--- config.mk ---
export PLATFORM = asap7
export DESIGN_NAME = mesm6_uart_loader
export DESIGN_NICKNAME = d
export VERILOG_FILES = /design/src/rtl/mesm6_uart_loader.sv
export SDC_FILE = /design/constraint.sdc
export NUM_CORES = 1
export LEC_CHECK = 0
export ABC_AREA = 0
export ABC_CLOCK_PERIOD_IN_PS = 270
export BUFFER_PORTS_ARGS = -buffer_cell BUFx4_ASAP7_75t_R
export CAP_MARGIN = 15
export CORE_ASPECT_RATIO = 1.1
export CORE_MARGIN = 1
export CORE_UTILIZATION = 55
export CORNER = BC
export CTS_CLUSTER_SIZE = 28
export DETAILED_ROUTE_END_ITERATION = 7
export GPL_ROUTABILITY_DRIVEN = 0
export GPL_TIMING_DRIVEN = 0
export PLACE_DENSITY = 0.9
export REMOVE_ABC_BUFFERS = 1
export SYNTH_ARGS = -nofsm -noshare
export SYNTH_HDL_FRONTEND = slang
export SYNTH_SLANG_ARGS = --single-unit
export TNS_END_PERCENT = 50
--- constraint.sdc ---
# times in ps, capacitances in fF
create_clock -name clk -period 270 [get_ports clk]
set_clock_uncertainty 15 [all_clocks]
set_input_delay 40.5 -clock clk [delete_from_list [all_inputs] [get_ports clk]]
set_output_delay 40.5 -clock clk [all_outputs]
set_load 2 [all_outputs]
--- src/rtl/mesm6_uart_loader.sv ---
// Serial boot loader: configures the MESM-6 UART, polls received bytes, parses a
// framed image and writes assembled 48-bit words into main memory.
module mesm6_uart_loader #(
  parameter logic [14:0] UART_BASE = 15'o0,
  parameter logic [8:0]  DIVIDER   = 9'd26
) (
  input  logic        clk,
  input  logic        reset_n,
  input  logic        i_start,
  output logic        o_busy,
  output logic        o_done,
  output logic        o_err,
  output logic [15:0] o_words,
  output logic [14:0] u_addr,
  output logic        u_rd,
  output logic        u_wr,
  output logic [47:0] u_wdata,
  input  logic [47:0] u_rdata,
  input  logic        u_done,
  output logic [14:0] m_addr,
  output logic [47:0] m_wdata,
  output logic        m_wr,
  input  logic        m_done
);

  localparam int unsigned AW = 15;
  localparam int unsigned DW = 48;
  localparam int unsigned CW = 16;

  localparam logic [2:0] IDX_MAGIC = 3'd0;
  localparam logic [2:0] IDX_AHI   = 3'd1;
  localparam logic [2:0] IDX_ALO   = 3'd2;
  localparam logic [2:0] IDX_CHI   = 3'd3;
  localparam logic [2:0] IDX_CLO   = 3'd4;
  localparam logic [2:0] IDX_DATA  = 3'd5;
  localparam logic [2:0] IDX_SUM   = 3'd6;

  typedef enum logic [2:0] {
    S_IDLE, S_CFG_WR, S_CFG_WAIT, S_POLL_RD, S_POLL_WAIT, S_PARSE, S_MEM_WR, S_FINISH
  } state_e;

  state_e        state_q, state_d;
  logic          busy_q, busy_d, done_q, done_d, err_q, err_d;
  logic [CW-1:0] words_q, words_d;
  logic [AW-1:0] u_addr_q, u_addr_d;
  logic          u_rd_q, u_rd_d, u_wr_q, u_wr_d;
  logic [DW-1:0] u_wdata_q, u_wdata_d;
  logic [AW-1:0] m_addr_q, m_addr_d;
  logic [DW-1:0] m_wdata_q, m_wdata_d;
  logic          m_wr_q, m_wr_d;
  logic [7:0]    byte_q, byte_d, xor_q, xor_d;
  logic [2:0]    idx_q, idx_d, wb_q, wb_d;
  logic [CW-1:0] cnt_q, cnt_d;
  logic [AW-1:0] addr_q, addr_d;
  logic [39:0]   word_q, word_d;
  logic          poll_next, finish_next;
  logic          unused_rdata;

  assign unused_rdata = ^u_rdata[47:9];

  // Next-state and next-output logic; all bus outputs are registered.
  always_comb begin
    state_d     = state_q;
    busy_d      = busy_q;
    done_d      = done_q;
    err_d       = err_q;
    words_d     = words_q;
    u_addr_d    = u_addr_q;
    u_rd_d      = 1'b0;
    u_wr_d      = 1'b0;
    u_wdata_d   = u_wdata_q;
    m_addr_d    = m_addr_q;
    m_wdata_d   = m_wdata_q;
    m_wr_d      = m_wr_q;
    byte_d      = byte_q;
    xor_d       = xor_q;
    idx_d       = idx_q;
    wb_d        = wb_q;
    cnt_d       = cnt_q;
    addr_d      = addr_q;
    word_d      = word_q;
    poll_next   = 1'b0;
    finish_next = 1'b0;

    case (state_q)
      S_IDLE: begin
        if (i_start) begin
          state_d   = S_CFG_WR;
          u_wr_d    = 1'b1;
          u_addr_d  = UART_BASE | AW'(7);
          u_wdata_d = DW'(12'h200) | DW'(DIVIDER);
          busy_d    = 1'b1;
          done_d    = 1'b0;
          err_d     = 1'b0;
          words_d   = '0;
          xor_d     = '0;
          idx_d     = IDX_MAGIC;
          wb_d      = '0;
        end
      end
      S_CFG_WR:   state_d = S_CFG_WAIT;
      S_CFG_WAIT: if (u_done) poll_next = 1'b1;
      S_POLL_RD:  state_d = S_POLL_WAIT;
      S_POLL_WAIT: begin
        if (u_done) begin
          if (u_rdata[8]) begin
            poll_next = 1'b1;
          end else begin
            byte_d  = u_rdata[7:0];
            state_d = S_PARSE;
          end
        end
      end
      S_PARSE: begin
        case (idx_q)
          IDX_MAGIC: begin
            if (byte_q != 8'hA5) begin
              err_d       = 1'b1;
              finish_next = 1'b1;
            end else begin
              idx_d     = IDX_AHI;
              poll_next = 1'b1;
            end
          end
          IDX_AHI: begin
            addr_d[14:8] = byte_q[6:0];
            idx_d        = IDX_ALO;
            poll_next    = 1'b1;
          end
          IDX_ALO: begin
            addr_d[7:0] = byte_q;
            idx_d       = IDX_CHI;
            poll_next   = 1'b1;
          end
          IDX_CHI: begin
            cnt_d[15:8] = byte_q;
            idx_d       = IDX_CLO;
            poll_next   = 1'b1;
          end
          IDX_CLO: begin
            cnt_d[7:0] = byte_q;
            idx_d      = ({cnt_q[15:8], byte_q} == '0) ? IDX_SUM : IDX_DATA;
            poll_next  = 1'b1;
          end
          IDX_DATA: begin
            word_d = {word_q[31:0], byte_q};
            xor_d  = xor_q ^ byte_q;
            if (wb_q == 3'd5) begin
              wb_d      = '0;
              cnt_d     = cnt_q - CW'(1);
              m_wr_d    = 1'b1;
              m_addr_d  = addr_q;
              m_wdata_d = {word_q, byte_q};
              state_d   = S_MEM_WR;
            end else begin
              wb_d      = wb_q + 3'd1;
              poll_next = 1'b1;
            end
          end
          IDX_SUM: begin
            err_d       = (byte_q != xor_q);
            finish_next = 1'b1;
          end
          default: finish_next = 1'b1;
        endcase
      end
      S_MEM_WR: begin
        if (m_done) begin
          m_wr_d    = 1'b0;
          words_d   = words_q + CW'(1);
          addr_d    = addr_q + AW'(1);
          if (cnt_q == '0) idx_d = IDX_SUM;
          poll_next = 1'b1;
        end
      end
      S_FINISH: state_d = S_IDLE;
      default:  state_d = S_IDLE;
    endcase

    if (poll_next) begin
      state_d  = S_POLL_RD;
      u_rd_d   = 1'b1;
      u_addr_d = UART_BASE | AW'(0);
    end
    // Done is visible during FINISH itself, busy drops on the same edge.
    if (finish_next) begin
      state_d = S_FINISH;
      busy_d  = 1'b0;
      done_d  = 1'b1;
    end
  end

  always_ff @(posedge clk or negedge reset_n) begin
    if (!reset_n) begin
      state_q   <= S_IDLE;
      busy_q    <= 1'b0;
      done_q    <= 1'b0;
      err_q     <= 1'b0;
      words_q   <= '0;
      u_addr_q  <= '0;
      u_rd_q    <= 1'b0;
      u_wr_q    <= 1'b0;
      u_wdata_q <= '0;
      m_addr_q  <= '0;
      m_wdata_q <= '0;
      m_wr_q    <= 1'b0;
      byte_q    <= '0;
      xor_q     <= '0;
      idx_q     <= '0;
      wb_q      <= '0;
      cnt_q     <= '0;
      addr_q    <= '0;
      word_q    <= '0;
    end else begin
      state_q   <= state_d;
      busy_q    <= busy_d;
      done_q    <= done_d;
      err_q     <= err_d;
      words_q   <= words_d;
      u_addr_q  <= u_addr_d;
      u_rd_q    <= u_rd_d;
      u_wr_q    <= u_wr_d;
      u_wdata_q <= u_wdata_d;
      m_addr_q  <= m_addr_d;
      m_wdata_q <= m_wdata_d;
      m_wr_q    <= m_wr_d;
      byte_q    <= byte_d;
      xor_q     <= xor_d;
      idx_q     <= idx_d;
      wb_q      <= wb_d;
      cnt_q     <= cnt_d;
      addr_q    <= addr_d;
      word_q    <= word_d;
    end
  end

  assign o_busy  = busy_q;
  assign o_done  = done_q;
  assign o_err   = err_q;
  assign o_words = words_q;
  assign u_addr  = u_addr_q;
  assign u_rd    = u_rd_q;
  assign u_wr    = u_wr_q;
  assign u_wdata = u_wdata_q;
  assign m_addr  = m_addr_q;
  assign m_wdata = m_wdata_q;
  assign m_wr    = m_wr_q;

endmodule

==> results of run 1 <==
where the power goes:
group	switching [mW]	total [mW]	internal, mW
logic	0.810	1.57	0.759
registers	0.450	1.66	1.21
clock network	0.409	0.839	0.430
total	1.67	4.07	2.40
what timing repair did:
action	4_1_cts	5_1_grt
pin swaps	3	1
gates resized for setup	9	7
hold endpoints to repair	65	0
endpoints found under the setup margin	145	77
gates cloned	3	0
hold buffers	19	0
setup buffers	6	12
synthesized netlist by cell type (all sizes together) (2+ instances only):
master | n | area, µm²
AND2 | 19 | 1.662
AND3 | 71 | 6.211
AND4 | 11 | 1.123
AND5 | 7 | 0.9914
AO21 | 40 | 3.499
AO22 | 7 | 0.9331
AO221 | 2 | 0.2916
AO31 | 3 | 0.6998
AO32 | 3 | 0.3499
AOI21 | 59 | 6.882
BUF | 125 | 10.34
DFFASRHQN | 183 | 69.37
INV | 120 | 5.278
NAND2 | 89 | 7.786
NAND3 | 3 | 0.4811
NOR2 | 12 | 1.108
OA21 | 107 | 10.92
OA211 | 6 | 0.6998
OA22 | 4 | 0.5832
OAI21 | 29 | 3.383
OAI22 | 12 | 1.750
OR2 | 4 | 0.4374
OR3 | 33 | 2.974
OR4 | 9 | 0.9331
OR5 | 7 | 0.8165
XNOR2 | 13 | 2.085
critical path: stages, from the launching register on:
cell and delay [ps]:
DFFASRHQNx1 48, INVx2 19, AND3x4 32, BUFx12f 20, AND3x4 23, BUFx16f 18, NAND2x1 21, OA21x2 18
registers in the layout, summed over array words and instances, names as in the netlist:
| register | count |
|---|---|
| m_wdata | 48 |
| word_q | 40 |
| cnt_q | 16 |
| o_words | 16 |
| addr_q | 15 |
| m_addr | 15 |
| byte_q | 8 |
| xor_q | 8 |
| idx_q | 3 |
| state_q | 3 |
| wb_q | 3 |
| m_wr | 1 |
| o_busy | 1 |
| o_done | 1 |
| o_err | 1 |
| u_addr | 1 |
| u_rd | 1 |
| u_wdata | 1 |
| u_wr | 1 |
layout make-up:
type | count | area, µm²
fillers | 1185 | 87.14
flip-flops and latches | 183 | 69.37
multi-input cells | 559 | 58.93
repair buffers | 149 | 15.80
tie cells | 239 | 10.45
inverters | 120 | 5.307
clock buffers | 21 | 3.922
well taps | 124 | 3.616
clock inverters | 11 | 1.268
cell families (layout without fill, tap and decap cells):
| group | count (synthesis) | after routing | share of synthesized area |
|---|---|---|---|
| buffers and inverters | 245 | 301 | 0.1094 |
| xor gates and xnor gates | 14 | 14 | 0.01573 |
| AOI/OAI and AO/OA | 276 | 276 | 0.2153 |
| and+or+nand+nor | 266 | 269 | 0.1729 |
| DFF | 183 | 183 | 0.4860 |
| other | 2 | 239 | 0.0006129 |
placed cells by master (no fill, tap or decap), types with 12 or more instances in the layout:
cell	instances
AND2x2	19
AND3x1	67
AO21x1	40
AOI21x1	59
BUFx10	16
BUFx2	21
BUFx3	18
BUFx4	106
DFFASRHQNx1	183
INVx1	116
NAND2x1	81
OA21x2	107
OAI21x1	29
OAI22x1	12
OR3x1	28
TIEHIx1	183
TIELOx1	56
XNOR2x2	13
layer usage:
metal | vias up | track usage | share of wire
M5 | 0 | 0.02774 | 0.030
M4 | 130 | 0.02717 | 0.12
M7 | - | 0 | 0
M2 | 5373 | 0.2279 | 0.32
M1 | 3568 | - | -
M3 | 792 | 0.2184 | 0.53
M6 | 0 | 0 | 0
final timing paths:
check                                       start                       to  slack, ps  cells after the start
max                        state_q[0]$_DFFE_PN0P_  m_wdata[41]$_DFFE_PN0P_          2                      7
min                                       reset_n           u_rd$_DFF_PN0_        0.6                      3
max reg2reg                state_q[0]$_DFFE_PN0P_  m_wdata[41]$_DFFE_PN0P_          2                      7
min reg2reg                u_wdata[1]$_DFFE_PN0P_   u_wdata[1]$_DFFE_PN0P_         22                      1
max in group asynchronous                 reset_n    byte_q[1]$_DFFE_PN0P_        161                      4
min in group clk                          i_start   state_q[0]$_DFFE_PN0P_          2                      4
==> impl_results.md, run 1 <==
* Seq/Total Area, Yosys at 0.4860
* HP Class: input pin to asynchronous set/reset pin
* Drt pass-1 iters at 4
* Share of cells above drive strength 1 at 0.2871
* Min Hold Slack at 0.5810 ps
* Total die area at 328.0 µm²
* Synth Register Bits at 183
* Synth Flop Type: DFFASRHQNx1
* Vias in the first global route at 9046
* Clk Latency, worst-skew pair at 66 ps
* Worst slew pin tran at 120.2 ps
* Layout Nets at 1322
* Sinks on Clock Net at 183
* Crit path DAT at 303 ps
* Dpl hpwl at 1.799 mm
* Critical path startpoint category: flip-flop
* Final Instance Area at 168.7 µm²
* Worst IR drop on VDD at 0.01216 V
* Core Area at 255.8 µm²
* M2 WL at 895 µm
* Number of synthesis warnings at 1
* Largest net degree at the start of global routing at 75
* CTS H-tree depth at 4
* Post-route total power at 4.071 mW
* Outcome: completed
* CTS Buf Count at 17
* Area delta synth->final at 18.17%
* Crit Path Max Fanout at 74
* Clock root buffer: BUFx4
* First-pass GRT wire length at 4.440 mm
* Row cnt at 62
* Syn Area/Cell at 0.1448 µm²
* Dpl ws at -104.9 ps
* Vias at 9863
* Starting Density at 0.5580
* WL final at 2.789 mm
* Clock transition at the registers of the reported paths at 14 ps
* Cell variety after synth at 45
* Ant. Diodes at 0
* Worst setup margin at 2.005 ps
* Placed Area at 159.4 µm²
* CP Capture Type: flip-flop
* Vias per std cell at 7.015
* Final core utilization at 0.6594
* Buffers on Ports at 105
* Post-Layout Cell Count at 1406
* CTS Buffer Depth at 2
* # DRC at 0
* F_max at 3731 MHz
* IO Count at 201
* Placed cell count at 1334
* DR WL M4 at 323 µm
* Gr ovfl total at 0
* Final slew viol count at 0
* M3 Routed Length at 1.485 mm
* Gr usage total at 0.1025
* Die width at 17.36 µm
* CP required at 305 ps
* Tcrit/Tclk final at 0.9926
* Pwr/cell area at 24140 mW/mm²
* Async SR Flop Fraction at 1.000
* Post-Synthesis Cells at 986
* Min Tclk post-route at 268.0 ps
* Die Ht at 18.90 µm
* Crit Path Category: flip-flop to flip-flop
* Hold Fails Final Rpt at 0
* Setup TNS Final at 0 ps
* Max-cap violations at 0
* Mapped Area at 142.7 µm²
* Rel. slew slack at 0.6245
* DRT iter0 DRCs at 249
* Final setup fails at 0
* TritonCTS clock tree: built
* Leak at 88.61 nW
* Remaining antenna violation count at 0
* Wire per inst at 1.984 µm
Note: power is estimated with default switching activity, not from simulation.
==> run 2: changes to the inputs <==
- ABC_CLOCK_PERIOD_IN_PS: 270 -> 250
- clock period: 270 -> 250 ps (I/O delays scaled with it)
==> run 2 against run 1 <==
Net effect: the flow now finishes with violations (negative setup slack); register-to-register slack got worse by 8 ps; worst hold slack better by 2.0 ps; die area is the same; final cell count rose by 1.2%; core utilization grew 0.66 points; clock power increased by 8.2%; flip-flop and latch count unchanged; via count up 2.7%; sequential share of layout area shrank 0.40 points; first-iteration DRC count rose by 33%; worst setup slack worse by 7.5 ps; clock-buffer cell count stayed put; critical endpoint is now m_addr[2]$_DFFE_PN0P_.
==> impl_results.md, run 2 (synthesis results as in run 1) <==
* Outcome: finished, violations left
* Failing checks: negative setup slack
* Clock transition at the registers of the reported paths at 13 ps (about the same)
* Worst slew pin tran at 120.9 ps (+0.7324 ps)
* Crit path from: idx_q[2]$_DFFE_PN0P_
* Worst setup margin at -5.507 ps (-7.512 ps)
* Post-route total power at 4.477 mW (+10%)
* Share of cells above drive strength 1 at 0.2972 (+0.01010)
* CTS H-tree depth at 4 (unchanged)
* # DRC at 0 (unchanged)
* WL final at 2.923 mm (+4.8%)
* Largest net degree at the start of global routing at 75 (unchanged)
* Placed Area at 159.4 µm² (unchanged)
* CP Capture Type: flip-flop
* F_max at 3914 MHz (+4.9%)
* Final Instance Area at 170.4 µm² (+0.99%)
* Fillers at 1164 (-1.8%)
* Buffers on Ports at 105 (unchanged)
* RSZ-0062 raised after global routing: yes
* HP Class: input pin to flip-flop
* TritonCTS clock tree: built
* Max incr delay on CP at 48 ps (about the same)
* Wire per inst at 2.054 µm (+3.6%)
* Dpl ws at -124.9 ps (-20.00 ps)
* Die width at 17.36 µm (unchanged)
* Min Hold Slack at 2.554 ps (+1.973 ps)
* Min Tclk post-route at 255.5 ps (-12.49 ps)
* Multi-input logic area at 58.95 µm² (about the same)
* Clk Latency, worst-skew pair at 64 ps (about the same)
* Gr ovfl total at 0 (unchanged)
* Core Area at 255.8 µm² (unchanged)
* Final setup fails at 2 (+2)
* Crit. path cell count at 7 (unchanged)
* Gr usage total at 0.1031 (+0.0005684)
* Crit Path Category: flip-flop to flip-flop
* WP buf/inv at 3 (unchanged)
* Worst IR drop on VDD at 0.01322 V (+8.7%)
* Layout Nets at 1339 (+1.3%)
* Remaining antenna violation count at 0 (unchanged)
* CTS Buf Count at 17 (unchanged)
* Final slew viol count at 0 (unchanged)
* Most frequent cells in the layout: 183 x DFFASRHQNx1, 183 x TIEHIx1, 116 x INVx1
* Sinks on Clock Net at 183 (unchanged)
* CP required at 283 ps (-21 ps)
* Hold Fails Final Rpt at 0 (unchanged)
* CP endpoint: m_addr[2]$_DFFE_PN0P_
* Dpl hpwl at 1.799 mm (unchanged)
* Crit Path Max Fanout at 37 (-50%)
* Vias in the first global route at 9085 (+0.43%)
* Rel. slew slack at 0.6222 (-0.002288)
* CP Cell Sequence: INVx2 > AND3x4 > BUFx16f > AND3x4 > BUFx16f > NAND2x2 > OA21x2
* Critical path's top delay family: simple AND/OR/NAND/NOR gates
* Leak at 89.51 nW (+1.0%)
* Ant. Diodes at 0 (unchanged)
* Critical path startpoint category: flip-flop
* Die Ht at 18.90 µm (unchanged)
* First-pass GRT wire length at 4.461 mm (+0.47%)
* Worst reg2reg setup slack at -6 ps (-8 ps)
* IO Count at 201 (unchanged)
* Vias per std cell at 7.117 (+1.5%)
* FF-to-FF path depth at 7 (unchanged)
* Vias at 10127 (+2.7%)
* M3 Usage GRT at 0.2200 (+0.001622)
* M2 GRT Util at 0.2293 (+0.001373)
* Tcrit/Tclk final at 1.022 (+0.02945)
* CTS Buffer Depth at 2 (unchanged)
* Row cnt at 62 (unchanged)
* Flip-flop count of the largest register after layout at 48 (unchanged)
* CP max-delay cell: DFFASRHQNx1
* Area delta synth->final at 19.35%
* DRT iter0 DRCs at 330 (+33%)
* Pwr/cell area at 26280 mW/mm² (+8.9%)
* R2R Path End: m_addr[2]$_DFFE_PN0P_
* Grt peak-use layer: M2
* M4 usage at 0.02705 (-0.0001192)
* FF+latch area at 69.37 µm² (unchanged)
* Crit path DAT at 289 ps (-14 ps)
* Max-cap violations at 0 (unchanged)
* Reg2reg start: idx_q[2]$_DFFE_PN0P_
* Starting Density at 0.5580 (unchanged)
* Clock root buffer: BUFx4
* Total die area at 328.0 µm² (unchanged)
* Drt pass-1 iters at 5 (+1)
* Final core utilization at 0.6659 (+0.006554)
run 2: cell count changes in the layout (fill, tap and decap cells not counted):
cell	delta
BUFx2	+7
OR5x1	-1
OR5x2	+1
BUFx8	+3
BUFx3	+6
BUFx4	+1
run 2: repair_timing:
action	in CTS	in global routing
resized for setup	9	8
gates cloned	3	4
setup buffers	10	14
endpoints found under the hold margin	66	4
setup endpoints to repair	164	44
hold buffers	22	4
pin swaps	3	4
run 2: how the worst min path moves through the flow:
stage	start	to	cells past startpoint
floorplan	reset_n	addr_q[0]$_DFFE_PN0P_	0
global placement	u_wdata[1]$_DFFE_PN0P_	u_wdata[1]$_DFFE_PN0P_	1
detailed placement	u_wdata[1]$_DFFE_PN0P_	u_wdata[1]$_DFFE_PN0P_	1
CTS	u_rdata[0]	byte_q[0]$_DFFE_PN0P_	4
global route	u_rdata[3]	byte_q[3]$_DFFE_PN0P_	4
finish	u_rdata[3]	byte_q[3]$_DFFE_PN0P_	4
run 2: area by class of cell:
cell class	count	area share
clock buffer	21	0.02302
clock inverter	11	0.007446
tap	124	0.02123
multi-input combinational	559	0.3460
sequential	183	0.4072
tie	239	0.06137
inverter	120	0.03115
timing repair buffer	166	0.1025
run 2: worst register-to-register path: cells and delay by family (launching register included):
family                 cells  stage delay [ps]
AOI/OAI and AO/OA          1               19
buffers and inverters      3               47
DFF                        1               48
and+or+nand+nor            3              112
run 2: per-layer routing:
metal  wire length (µm)  share of wire
M7                    0              0
M6                    0              0
M5                   95          0.033
M4                  364           0.12
M3                 1561           0.53
M2                  901           0.31
run 2: power breakdown:
group          leakage [nW]  switching (mW)  internal (mW)
clock network          4.49           0.444          0.464
logic                  65.3           0.896          0.873
registers              19.7           0.489           1.31
run 2: through the flow:
stage,std cells,setup TNS [ps]
global route,1423,-2.752
CTS,1401,0
floorplan,1098,-43402
global placement,1327,-57939
finish,1423,-5.740
detailed placement,1334,-11180
==> run 3: changes to the inputs <==
- ABC_CLOCK_PERIOD_IN_PS: 250 -> 290
- clock period: 250 -> 290 ps (I/O delays scaled with it)
==> run 3 against run 2 <==
Net effect: the flow still finishes with violations (negative setup slack); largest power group unchanged; die area unchanged; flip-flop and latch count unchanged; combinational power down 19%; largest cell class unchanged.
==> impl_results.md, run 3 (synthesis results as in run 1) <==
* Outcome: finished, violations left
* Failing checks: negative setup slack
* First-pass GRT wire length at 4.392 mm (-1.5%)
* # DRC at 0 (unchanged)
* Flip-flop count of the largest register after layout at 48 (unchanged)
* DRT iter0 DRCs at 284 (-14%)
* Row cnt at 62 (unchanged)
* F_max at 3356 MHz (-14%)
* Die Ht at 18.90 µm (unchanged)
* Sinks on Clock Net at 183 (unchanged)
* Placed Area at 159.4 µm² (unchanged)
* Final Instance Area at 167.0 µm² (-2.0%)
* Ant. Diodes at 0 (unchanged)
* Clk Latency, worst-skew pair at 64 ps (about the same)
* Critical path startpoint category: flip-flop
* CP required at 333 ps (+49 ps)
* Area delta synth->final at 16.99%
* Crit Path Max Fanout at 43 (+16%)
* Pwr/cell area at 22480 mW/mm² (-14%)
* Final setup fails at 5 (+3)
* Drt pass-1 iters at 5 (unchanged)
* Gr ovfl total at 0 (unchanged)
* Rel. slew slack at 0.5332 (-0.08899)
* Vias in the first global route at 9048 (-0.41%)
* Final slew viol count at 0 (unchanged)
* Worst IR drop on VDD at 0.01127 V (-15%)
* IO Count at 201 (unchanged)
* Min Tclk post-route at 298.0 ps (+42.45 ps)
* CTS Buf Count at 17 (unchanged)
* CP Capture Type: flip-flop
* Remaining antenna violation count at 0 (unchanged)
* Worst setup margin at -7.956 ps (-2.449 ps)
* Final core utilization at 0.6527 (-0.01317)
* Vias at 9853 (-2.7%)
* Hold Fails Final Rpt at 0 (unchanged)
* WL final at 2.721 mm (-6.9%)
* CTS Buffer Depth at 2 (unchanged)
* Die width at 17.36 µm (unchanged)
* Most frequent cells in the layout: 183 x DFFASRHQNx1, 183 x TIEHIx1, 116 x INVx1
* RSZ-0062 raised after global routing: yes
* Buffers on Ports at 105 (unchanged)
* Crit path DAT at 341 ps (+52 ps)
* Clock root buffer: BUFx4
* Largest net degree at the start of global routing at 75 (unchanged)
* Tcrit/Tclk final at 1.027 (+0.005407)
* Wire per inst at 1.952 µm (-5.0%)
* Total die area at 328.0 µm² (unchanged)
* Gr usage total at 0.1011 (-0.001979)
* Worst slew pin tran at 149.4 ps (+28.48 ps)
* Leak at 86.33 nW (-3.5%)
* Share of cells above drive strength 1 at 0.2740 (-0.02314)
* Vias per std cell at 7.068 (-0.68%)
* HP Class: input pin to flip-flop
* Max-cap violations at 0 (unchanged)
* CTS H-tree depth at 4 (unchanged)
* Layout Nets at 1310 (-2.2%)
* Dpl hpwl at 1.799 mm (unchanged)
* Crit Path Category: flip-flop to flip-flop
* Clock transition at the registers of the reported paths at 14 ps (about the same)
* Core Area at 255.8 µm² (unchanged)
* TritonCTS clock tree: built
* Starting Density at 0.5580 (unchanged)
run 3: cell types whose count changed in the layout (fill, tap and decap cells not counted):
| cell | previous run | this run |
|---|---|---|
| BUFx3 | 24 | 7 |
| BUFx2 | 28 | 21 |
| NAND2x1 | 81 | 88 |
| NAND2x2 | 8 | 1 |
| BUFx8 | 4 | 1 |
| AND3x4 | 4 | 2 |
| AND3x2 | 3 | 4 |
| BUFx4 | 107 | 106 |
| OR3x1 | 28 | 29 |
| OR3x2 | 4 | 3 |
| OR5x1 | 6 | 7 |
| OR5x2 | 1 | 0 |
run 3: per-layer routing:
layer	GRT usage	wire length [µm]
M7	0	0
M5	0.02750	90
M3	0.2164	1444
M6	0	0
M4	0.02717	314
M2	0.2230	872
run 3: final timing paths:
| kind | from | endpoint | slack [ps] | cells past startpoint |
|---|---|---|---|---|
| max | idx_q[0]$_DFFE_PN0P_ | xor_q[3]$_DFFE_PN0P_ | -8 | 7 |
| min | i_start | state_q[0]$_DFFE_PN0P_ | 6 | 4 |
| max reg2reg | idx_q[0]$_DFFE_PN0P_ | xor_q[3]$_DFFE_PN0P_ | -8 | 7 |
| min reg2reg | u_wdata[1]$_DFFE_PN0P_ | u_wdata[1]$_DFFE_PN0P_ | 23 | 1 |
| max in group asynchronous | reset_n | byte_q[1]$_DFFE_PN0P_ | 174 | 4 |
| min in group asynchronous | reset_n | byte_q[2]$_DFFE_PN0P_ | 6 | 3 |
run 3: worst max-delay path, cell delays in order (launching register included):
cell         delay (ps)
DFFASRHQNx1          49
INVx2                12
AND3x4               34
BUFx16f              27
NAND2x2              58
BUFx16f              32
OAI21x1              10
AND2x2               18
run 3: through the flow:
stage | hold slack (ps) | power (mW) | setup slack, ps | instances | TNS [ps]
after floorplan | 11.60 | 2.665 | -428.7 | 1098 | -37212
after global placement | 22.35 | 2.903 | -534.8 | 1327 | -51707
after detailed placement | 22.24 | 2.937 | -84.92 | 1334 | -5588
after CTS | 3.869 | 3.741 | 3.397 | 1392 | 0
after global routing | 3.456 | 3.859 | -8.040 | 1394 | -25.40
final | 5.539 | 3.753 | -7.956 | 1394 | -28.05
run 3: layout make-up:
class,count,area [µm²]
fill,1204,88.84
clock buffer,21,3.922
tie,239,10.45
clock inverter,11,1.268
sequential,183,69.37
inverter,120,5.307
timing repair buffer,138,14.84
tap,124,3.616
multi-input combinational,558,58.20
run 3: repair_timing:
action	CTS	global route
resized for setup	2	4
hold buffers	19	0
cloned	2	0
endpoints found under the setup margin	109	46
pin swaps	1	1
hold endpoints to repair	65	0
setup buffers	5	2
run 3: report_power, final:
part / switching (mW) / internal (mW) / total (mW) / leakage (nW)
combinational: 0.734 / 0.693 / 1.43 / 62.1
sequential: 0.416 / 1.13 / 1.55 / 19.7
clock: 0.381 / 0.400 / 0.781 / 4.49
